$ cat config.mk
export PLATFORM = asap7
export DESIGN_NAME = multi_cycle_datapath_flat
export DESIGN_NICKNAME = d
export VERILOG_FILES = /design/src/rtl/multi_cycle_datapath_if.sv /design/src/rtl/multi_cycle_datapath.sv /design/src/flat_wrapper.sv
export SDC_FILE = /design/constraint.sdc
export NUM_CORES = 2
export LEC_CHECK = 0
export ABC_AREA = 1
export ABC_CLOCK_PERIOD_IN_PS = 840
export BUFFER_PORTS_ARGS = -buffer_cell BUFx2_ASAP7_75t_R
export CORE_AREA = 1 1 50 38
export CORNER = BC
export DETAILED_ROUTE_END_ITERATION = 7
export DIE_AREA = 0 0 51 39
export HOLD_SLACK_MARGIN = 12.0
export PLACE_DENSITY_LB_ADDON = 0.12
export SLEW_MARGIN = 20
export SYNTH_ARGS = -nofsm -noshare
export SYNTH_HDL_FRONTEND = slang
export SYNTH_SLANG_ARGS = --single-unit
$ cat constraint.sdc
# times in ps, capacitances in fF
create_clock -name clock -period 840 [get_ports clock]
set_input_delay 168 -clock clock [delete_from_list [all_inputs] [get_ports clock]]
set_output_delay 168 -clock clock [all_outputs]
set_load 2 [all_outputs]
$ cat src/rtl/multi_cycle_datapath_if.sv
`default_nettype none
`timescale 1ns/1ps
// ============================================================================
//  Module      : multi_cycle_datapath_if
//  Description : Shared instruction/data memory port for multi_cycle_datapath.
//                A single req/ready handshake carries fetches, loads and stores.
//                An access completes on the rising edge where mem_req and
//                mem_ready are both high.
//  Ports       : mem_req   core -> mem  access request
//                mem_we    core -> mem  1 = write (sw), 0 = read (fetch, lw)
//                mem_addr  core -> mem  byte address (low 2 bits unmodified)
//                mem_wdata core -> mem  store data
//                mem_ready mem -> core  access completes this cycle
//                mem_rdata mem -> core  read data, valid with mem_ready
//  Revision    : 1.0  initial release
// ============================================================================
interface multi_cycle_datapath_if #(
   parameter int ADDR_WIDTH = 32
);
   logic                  mem_req;
   logic                  mem_we;
   logic [ADDR_WIDTH-1:0] mem_addr;
   logic [31:0]           mem_wdata;
   logic                  mem_ready;
   logic [31:0]           mem_rdata;

   // Core side
   modport master (
      output mem_req, mem_we, mem_addr, mem_wdata,
      input  mem_ready, mem_rdata
   );

   // Memory side
   modport slave (
      input  mem_req, mem_we, mem_addr, mem_wdata,
      output mem_ready, mem_rdata
   );
endinterface
`default_nettype wire

$ cat src/rtl/multi_cycle_datapath.sv
`default_nettype none
`timescale 1ns/1ps
// ============================================================================
//  Module      : multi_cycle_datapath
//  Description : Multi-cycle MIPS-32 integer core (add sub and or slt addi slti
//                andi ori lw sw beq bne j). Every instruction walks through
//                FETCH/DECODE/EXEC/MEM/WB over one shared memory port that
//                tolerates wait states. Illegal encodings park the core in HALT.
//  Ports       : clock   single rising-edge clock
//                clear   synchronous active-high reset
//                mem     memory bus (master modport of multi_cycle_datapath_if)
//                pc_out  current PC register
//                retire  pulse in the final cycle of each completed instruction
//                halted  high while in HALT
//  Parameters  : ADDR_WIDTH  PC / byte-address width (up to 32)
//                RESET_PC    word-aligned PC loaded by clear
//  Revision    : 1.0  initial release
// ============================================================================
module multi_cycle_datapath #(
   parameter int                    ADDR_WIDTH = 32,
   parameter logic [ADDR_WIDTH-1:0] RESET_PC   = '0
) (
   input  wire logic                  clock,
   input  wire logic                  clear,
   multi_cycle_datapath_if.master     mem,
   output logic [ADDR_WIDTH-1:0]      pc_out,
   output logic                       retire,
   output logic                       halted
);

   // ------------------------------------------------------------------------
   // Encodings
   // ------------------------------------------------------------------------
   localparam logic [5:0] OP_RTYPE = 6'b000000;
   localparam logic [5:0] OP_J     = 6'b000010;
   localparam logic [5:0] OP_BEQ   = 6'b000100;
   localparam logic [5:0] OP_BNE   = 6'b000101;
   localparam logic [5:0] OP_ADDI  = 6'b001000;
   localparam logic [5:0] OP_SLTI  = 6'b001010;
   localparam logic [5:0] OP_ANDI  = 6'b001100;
   localparam logic [5:0] OP_ORI   = 6'b001101;
   localparam logic [5:0] OP_LW    = 6'b100011;
   localparam logic [5:0] OP_SW    = 6'b101011;

   localparam logic [5:0] F_ADD    = 6'b100000;
   localparam logic [5:0] F_SUB    = 6'b100010;
   localparam logic [5:0] F_AND    = 6'b100100;
   localparam logic [5:0] F_OR     = 6'b100101;
   localparam logic [5:0] F_SLT    = 6'b101010;

   typedef enum logic [2:0] {
      S_IDLE   = 3'd0,
      S_FETCH  = 3'd1,
      S_DECODE = 3'd2,
      S_EXEC   = 3'd3,
      S_MEM    = 3'd4,
      S_WB     = 3'd5,
      S_HALT   = 3'd6
   } state_t;

   // ------------------------------------------------------------------------
   // Architectural and micro-architectural state
   // ------------------------------------------------------------------------
   state_t                state_q, state_d;
   logic [ADDR_WIDTH-1:0] pc_q;
   logic [ADDR_WIDTH-1:0] t_q;        // branch target computed in DECODE
   logic [31:0]           ir_q;
   logic [31:0]           a_q;
   logic [31:0]           b_q;
   logic [31:0]           aluout_q;
   logic [31:0]           mdr_q;
   logic [31:0]           rf_q [32];

   // ------------------------------------------------------------------------
   // Instruction fields and decode
   // ------------------------------------------------------------------------
   logic [5:0]            w_op;
   logic [5:0]            w_funct;
   logic [4:0]            w_rs, w_rt, w_rd, w_dest;
   logic [31:0]           w_imm_sext, w_imm_zext, w_alu_b, w_alu_res, w_wb_data;
   logic [31:0]           w_br_off32;
   logic [ADDR_WIDTH-1:0] w_jump_target;
   logic                  w_legal, w_is_mem, w_is_ctl, w_br_take, w_done;

   assign w_op       = ir_q[31:26];
   assign w_funct    = ir_q[5:0];
   assign w_rs       = ir_q[25:21];
   assign w_rt       = ir_q[20:16];
   assign w_rd       = ir_q[15:11];
   assign w_dest     = (w_op == OP_RTYPE) ? w_rd : w_rt;
   assign w_imm_sext = {{16{ir_q[15]}}, ir_q[15:0]};
   assign w_imm_zext = {16'h0000, ir_q[15:0]};
   assign w_br_off32 = {{14{ir_q[15]}}, ir_q[15:0], 2'b00};
   assign w_is_mem   = (w_op == OP_LW) || (w_op == OP_SW);
   assign w_is_ctl   = (w_op == OP_BEQ) || (w_op == OP_BNE) || (w_op == OP_J);
   assign w_br_take  = (w_op == OP_BEQ) ? (a_q == b_q) : (a_q != b_q);
   assign w_wb_data  = (w_op == OP_LW) ? mdr_q : aluout_q;

   // Jump keeps the PC bits above the 28-bit region; narrow PCs simply
   // truncate the region address.
   if (ADDR_WIDTH > 28) begin : g_jump_wide
      assign w_jump_target = {pc_q[ADDR_WIDTH-1:28], ir_q[25:0], 2'b00};
   end else begin : g_jump_narrow
      assign w_jump_target = ADDR_WIDTH'({ir_q[25:0], 2'b00});
   end

   always_comb begin
      w_legal = 1'b0;
      case (w_op)
         OP_RTYPE: begin
            case (w_funct)
               F_ADD, F_SUB, F_AND, F_OR, F_SLT: w_legal = 1'b1;
               default:                          w_legal = 1'b0;
            endcase
         end
         OP_ADDI, OP_SLTI, OP_ANDI, OP_ORI,
         OP_LW, OP_SW, OP_BEQ, OP_BNE, OP_J:    w_legal = 1'b1;
         default:                               w_legal = 1'b0;
      endcase
   end

   // ------------------------------------------------------------------------
   // ALU: andi/ori zero-extend, the other immediates sign-extend
   // ------------------------------------------------------------------------
   assign w_alu_b = (w_op == OP_RTYPE)                      ? b_q        :
                    ((w_op == OP_ANDI) || (w_op == OP_ORI)) ? w_imm_zext :
                                                              w_imm_sext;

   always_comb begin
      w_alu_res = a_q + w_alu_b;
      if (w_op == OP_RTYPE) begin
         case (w_funct)
            F_SUB:   w_alu_res = a_q - w_alu_b;
            F_AND:   w_alu_res = a_q & w_alu_b;
            F_OR:    w_alu_res = a_q | w_alu_b;
            F_SLT:   w_alu_res = {31'd0, ($signed(a_q) < $signed(w_alu_b))};
            default: w_alu_res = a_q + w_alu_b;
         endcase
      end else begin
         case (w_op)
            OP_SLTI: w_alu_res = {31'd0, ($signed(a_q) < $signed(w_alu_b))};
            OP_ANDI: w_alu_res = a_q & w_alu_b;
            OP_ORI:  w_alu_res = a_q | w_alu_b;
            default: w_alu_res = a_q + w_alu_b;
         endcase
      end
   end

   // ------------------------------------------------------------------------
   // FSM
   // ------------------------------------------------------------------------
   always_ff @(posedge clock) begin
      if (clear) begin
         state_q <= S_IDLE;
      end else begin
         state_q <= state_d;
      end
   end

   always_comb begin
      state_d = state_q;
      case (state_q)
         S_IDLE:   state_d = S_FETCH;
         S_FETCH:  if (mem.mem_ready) state_d = S_DECODE;
         S_DECODE: begin
            if (ir_q == 32'd0)    state_d = S_FETCH;
            else if (!w_legal)    state_d = S_HALT;
            else                  state_d = S_EXEC;
         end
         S_EXEC: begin
            if (w_is_mem)         state_d = S_MEM;
            else if (w_is_ctl)    state_d = S_FETCH;
            else                  state_d = S_WB;
         end
         S_MEM: begin
            if (mem.mem_ready) state_d = (w_op == OP_SW) ? S_FETCH : S_WB;
         end
         S_WB:     state_d = S_FETCH;
         S_HALT:   state_d = S_HALT;
         default:  state_d = S_IDLE;
      endcase
   end

   // ------------------------------------------------------------------------
   // Datapath registers. rf_q[0] is never written, so it always reads 0.
   // ------------------------------------------------------------------------
   always_ff @(posedge clock) begin
      if (clear) begin
         pc_q     <= RESET_PC;
         t_q      <= '0;
         ir_q     <= '0;
         a_q      <= '0;
         b_q      <= '0;
         aluout_q <= '0;
         mdr_q    <= '0;
         for (int i = 0; i < 32; i++) begin
            rf_q[i] <= '0;
         end
      end else begin
         case (state_q)
            S_FETCH: begin
               if (mem.mem_ready) begin
                  ir_q <= mem.mem_rdata;
                  pc_q <= pc_q + ADDR_WIDTH'(4);
               end
            end
            S_DECODE: begin
               a_q <= rf_q[w_rs];
               b_q <= rf_q[w_rt];
               // pc_q already holds PC+4 here
               t_q <= pc_q + w_br_off32[ADDR_WIDTH-1:0];
            end
            S_EXEC: begin
               if (w_is_mem) begin
                  aluout_q <= a_q + w_imm_sext;
               end else if (w_op == OP_J) begin
                  pc_q <= w_jump_target;
               end else if (w_is_ctl) begin
                  if (w_br_take) pc_q <= t_q;
               end else begin
                  aluout_q <= w_alu_res;
               end
            end
            S_MEM: begin
               if (mem.mem_ready && (w_op == OP_LW)) mdr_q <= mem.mem_rdata;
            end
            S_WB: begin
               if (w_dest != 5'd0) rf_q[w_dest] <= w_wb_data;
            end
            default: ;
         endcase
      end
   end

   // ------------------------------------------------------------------------
   // Outputs decoded from registered state. Store data and address come from
   // registers that are frozen for the whole access, so they stay stable
   // across wait states. A store retires in the cycle its handshake completes.
   // ------------------------------------------------------------------------
   assign mem.mem_req   = (state_q == S_FETCH) || (state_q == S_MEM);
   assign mem.mem_we    = (state_q == S_MEM) && (w_op == OP_SW);
   assign mem.mem_addr  = (state_q == S_MEM) ? aluout_q[ADDR_WIDTH-1:0] : pc_q;
   assign mem.mem_wdata = b_q;

   assign w_done = ((state_q == S_DECODE) && (ir_q == 32'd0))             ||
                   ((state_q == S_EXEC)   && w_is_ctl)                    ||
                   ((state_q == S_MEM)    && (w_op == OP_SW) && mem.mem_ready) ||
                   (state_q == S_WB);

   // clear cancels whatever would have completed this cycle
   assign retire = w_done && !clear;
   assign halted = (state_q == S_HALT);
   assign pc_out = pc_q;

endmodule
`default_nettype wire

$ cat src/flat_wrapper.sv
// flat-port wrapper written by rule: the top's interface ports become plain ports
module multi_cycle_datapath_flat 
#(
   parameter int                    ADDR_WIDTH = 32,
   parameter logic [ADDR_WIDTH-1:0] RESET_PC   = '0
)
  (clock, clear, pc_out, retire, halted, mem_mem_req, mem_mem_we, mem_mem_addr, mem_mem_wdata, mem_mem_ready, mem_mem_rdata);
  multi_cycle_datapath_if #(.ADDR_WIDTH(ADDR_WIDTH)) mem_i ();
  input  wire logic clock;
  input  wire logic clear;
  output logic [ADDR_WIDTH-1:0] pc_out;
  output logic retire;
  output logic halted;
  output wire logic [$bits(mem_i.mem_req)-1:0] mem_mem_req;
  output wire logic [$bits(mem_i.mem_we)-1:0] mem_mem_we;
  output wire logic [$bits(mem_i.mem_addr)-1:0] mem_mem_addr;
  output wire logic [$bits(mem_i.mem_wdata)-1:0] mem_mem_wdata;
  input wire logic [$bits(mem_i.mem_ready)-1:0] mem_mem_ready;
  input wire logic [$bits(mem_i.mem_rdata)-1:0] mem_mem_rdata;
  assign mem_mem_req = mem_i.mem_req;
  assign mem_mem_we = mem_i.mem_we;
  assign mem_mem_addr = mem_i.mem_addr;
  assign mem_mem_wdata = mem_i.mem_wdata;
  assign mem_i.mem_ready = mem_mem_ready;
  assign mem_i.mem_rdata = mem_mem_rdata;
  multi_cycle_datapath #(.ADDR_WIDTH(ADDR_WIDTH), .RESET_PC(RESET_PC)) u_core (.clock(clock), .clear(clear), .mem(mem_i), .pc_out(pc_out), .retire(retire), .halted(halted));
endmodule
Yosys cells after proc, flatten, opt, wreduce, memory -nomap -nowiden

Memory sizes are Yosys's and may differ from the RTL's. A register that Yosys moved wholly into a read port is not among the register bits.
Cells that the tools add are included.

Equal/unequal tests: 32
Magnitude comparators: 1
Reductions and logical operators: 30
Add/sub/neg operators: 5
Muxes and demuxes: 37
Bitwise operators: 2

Operators with widths:

| cell                                                 | count |
|---|---|
| 2-to-1 mux 32 bit                                    | 14 |
| one-hot mux 32 bit (4 select lines)                  | 1 |
| adder 32 bit                                         | 3 |
| one-hot mux 32 bit (3 select lines)                  | 1 |
| one-hot mux 32 bit (2 select lines)                  | 1 |
| equality test 6 bit (second input constant)          | 7 |
| adder 32 x 3 -> 32 bit (second input constant)       | 1 |
| bitwise AND 32 bit                                   | 1 |
| equality test 32 bit                                 | 1 |
| logical NOT 32 bit                                   | 1 |
| < comparator 32 bit                                  | 1 |
| != test 32 bit                                       | 1 |
| OR 32 bit                                            | 1 |
| OR reduction 32 bit                                  | 1 |
| subtractor 32 bit                                    | 1 |
| equality test 6 x 4 -> 1 bit (second input constant) | 4 |
| 2-to-1 mux 3 bit                                     | 7 |
| one-hot mux 3 bit (6 select lines)                   | 1 |
| equality test 6 x 3 -> 1 bit (second input constant) | 2 |
| 2-to-1 mux 5 bit                                     | 2 |
| equality test 3 bit (second input constant)          | 3 |
| 2-to-1 mux 1 bit                                     | 9 |
| OR reduction 9 bit                                   | 1 |
| logical OR 1 bit                                     | 8 |
| 19 further kinds                                     | 34 |

Memories kept: 1
Output and inout bits: 100
Logic and storage cells: 115
Register bits: 163
RAM bits: 1024
Input port bits: 35

Memory list:

| name        | words | width | rd ports | clocked after memory_dff | wr ports | line                       | RTL |
|---|---|---|---|---|---|---|---|
| u_core.rf_q | 32    | 32    | 2        | 2                        | 32       | multi_cycle_datapath.sv:72 | `logic [31:0] rf_q [32];` |

Depth between registers and ports, before layout

Word-level depth: 10
Gate-level depth with buffers: 22
Depth with buffers taken out: 20

Worst setup path after synthesis

OpenSTA, ideal clock, no wires.

Path kind: in2out
Start point: input clear
End point: output retire
Stages on the path: 5
Arrival: 261.0 ps
Path buffers: 3
Data required time: 672.0 ps
Path slack: 411.0 ps
Cells stage by stage: BUFx2 -> INVx1 -> BUFx2 -> BUFx2 -> OA21x2

Word-level cells in the longest chain between the ends: 2

Ends and longest elaborated chain:

| element           | line                        | RTL |
|---|---|---|
| from (decl)       | flat_wrapper.sv:10          | `input wire logic clear;` |
| logical NOT 1 bit | multi_cycle_datapath.sv:251 | `assign retire = w_done && !clear;` |
| logical AND 1 bit | multi_cycle_datapath.sv:251 |  |
| to (decl)         | flat_wrapper.sv:12          | `output logic retire;` |

No other way between the ends.

==> flow_summary.ini <==
[timing]
slew_viol_final = 0
setup_viol = 0
rsz0062_at_grt = false
setup_tns_ps = 0
fmax_mhz = 1610
slew_headroom_pct = 9.02
fin_ws_ps = 219
fin_crit_sh_pct = 73.9
whs_ps = 35.4
hold_violations = 0
fin_crit_ps = 621
fin_skew_ps = 15.6
tightest_slew_ps = 291

[yosys]
synth_adder_area_share_pct = 0.142
synth_xor_xnor_area_share_pct = 1.98
synth.area.top_cells = DFFHQNx1 (33%), AO32x1 (12%), AO21x1 (6.9%)
avgSynthCellArea_um2 = 0.122
synth-simple-area-share_pct = 9.60
yosysWarnings = 1
ys_types = 41
yosysSeqAreaShare_pct = 33.0
synthArstFlopShare_pct = 0
syn_inst = 8825
netlist.area_leader.share_pct = 33.0
synth_compound_area_share_pct = 43.0
synth_top_cell_by_area = DFFHQNx1
syn-num-nets = 8863
synth_comb_area_leader = compound AO/OA/AOI/OAI gates
synthFlopType = DFFHQNx1
ys_ff_latch = 1219
syn-cell-area_um2 = 1080

[clocking]
cts_resized = 0
cts_tree = done
clock_path_buffers = 3
htree_levels = 2
cts_root_buffer = BUFx16f
cts.sinks = 1219
clk_pin_slew_ps = 15
numCtsBuffers = 58
insertion_delay_ps = 85
holdBufCountCts = 0
cts_setup_buffers = 0

[job]
max_cap_viol_count = 0

[route]
dr.pass1.iters = 7
drt_iter0_drc = 2980
routedWlPerCell_um = 4.27
routed_via_density = 10.8
dr_total_vias = 92500
drc_errors = 0
ant_nets = 0
routed_wl_um = 36700

[pwr]
internal_power_mw = 5.30
power.density_nw_per_um2 = 9120
ir_worst_vdd_mv = 6.79
seqPwrFrac_pct = 26.0
power_switching_mw = 4.54
combPwrFrac_pct = 54.1
leakage_nw = 696
swShare_pct = 46.1
clkPwrFrac_pct = 19.9
power_mw = 9.85

[final_layout]
drive_gt1_share_pct = 18.8
area_growth_pct = 0.324
fin_nets = 8242
antenna_cells = 0
final_common_cell = INVx1
final_util_pct = 60.1
final_cell_mix = INVx1 (1364), DFFHQNx1 (1210), AO32x1 (1080)

[critical_path]
cp_data_arrival_time_ps = 698
required_ps = 917
cp_max_fo = 112
worst-r2r-setup-slack_ps = 219
worstSetupPathType = reg -> reg
startpoint_type = register
worstSetupEndpointType = register

[min_path]
hp-class = reg -> reg

[grt]
grt_max_degree = 149
overflow = 0
first_global_vias = 75500
grt_pass1_wl_um = 50400
track_usage_pct = 21.0

[floorplan]
die_area_um2 = 1990
die_x_um = 51
start_util_pct = 59.9
die_y_um = 39
core_um2 = 1800
ios = 135
fp-row-count = 136

[placed_design]
io_buffers = 134
post-place-ws_ps = 234
hpwl_um = 22400
finalWeightedCongestion = 0.641

[run_status]
status = finished clean
[state kept, by name, indices dropped and copies added, names as in the netlist]
register,count
u_core.a_q,32
u_core.aluout_q,32
u_core.ir_q,32
u_core.mdr_q,32
u_core.mem.mem_wdata,32
u_core.pc_out,32
u_core.rf_q,992
u_core.state_q,3
u_core.t_q,32
[stage by stage]
| step | cell area, um2 | std cells |
|---|---|---|
| final | 1080 | 8594 |
| after global placement | 1040 | 8438 |
| after floorplan | 1080 | 8825 |
| after detailed placement | 1040 | 8480 |
| after global routing | 1080 | 8594 |
| after CTS | 1080 | 8589 |
[cells in the mapped netlist (all sizes together), types with 72 or more instances]
cell type  instances
OA21             720
DFFHQN          1219
OA211            120
AOI221           221
AOI21            355
AND2             103
AO22              72
AO21             854
NAND2            435
AO32            1080
NOR2             415
INV             1379
AO221            302
OAI21            253
BUF              959
XOR2             109
[metal layers]
layer / part of all wire, % / wire length [um] / global-route usage (%)
M2: 30 / 11000 / 47.0
M3: 45 / 16500 / 40.5
M4: 21 / 7840 / 11.4
M5: 3.5 / 1270 / 4.27
M6: 0.22 / 82 / 0.0768
M7: 0.0055 / 2 / 0
[worst paths after layout]
check,from,end,cells after the start
worst min register to register,u_core.t_q[1]$_SDFFE_PP0P_,u_core.t_q[1]$_SDFFE_PP0P_,1
worst min-delay path,u_core.t_q[1]$_SDFFE_PP0P_,u_core.t_q[1]$_SDFFE_PP0P_,1
worst max register to register,u_core.ir_q[28]$_SDFFE_PP0P_,u_core.rf_q[8][21]$_SDFFCE_PN0P_,10
worst max-delay path,u_core.ir_q[28]$_SDFFE_PP0P_,u_core.rf_q[8][21]$_SDFFCE_PN0P_,10
[kinds of logic after synthesis]
logic type / count (synthesis)
xor+xnor: 133
compound gates: 4013
flops: 1219
buf+inv: 2338
simple gates: 1112
fa+ha+maj: 10
[cell type report]
type	instances	area, um2
clock buffers	91	31.2
clock inverters	18	2.45
fillers	9479	717
inverters	1379	60.6
multi-input cells	5268	590
flip-flops and latches	1219	356
well taps	341	9.94
repair buffers	278	29.0
[critical path, stage by stage, from the launching register on]
cell	delay [ps]
DFFHQNx1	58
NAND2x1	25
NOR2x2	36
NAND2x2	78
OA21x2	42
AND2x2	42
BUFx3	63
AND2x4	84
AOI21x1	60
BUFx3	46
AO32x1	39
[power groups by stage]
stage                     Sequential, mW  Clock (mW)  Combinational [mW]
after CTS                           2.56        1.95                5.15
after detailed placement            2.64           0                5.14
after floorplan                     2.51           0                4.52
after global routing                2.56        2.00                5.40
final                               2.56        1.96                5.32
after global placement              2.63           0                5.10
Note: power is estimated with default switching activity, not from simulation.
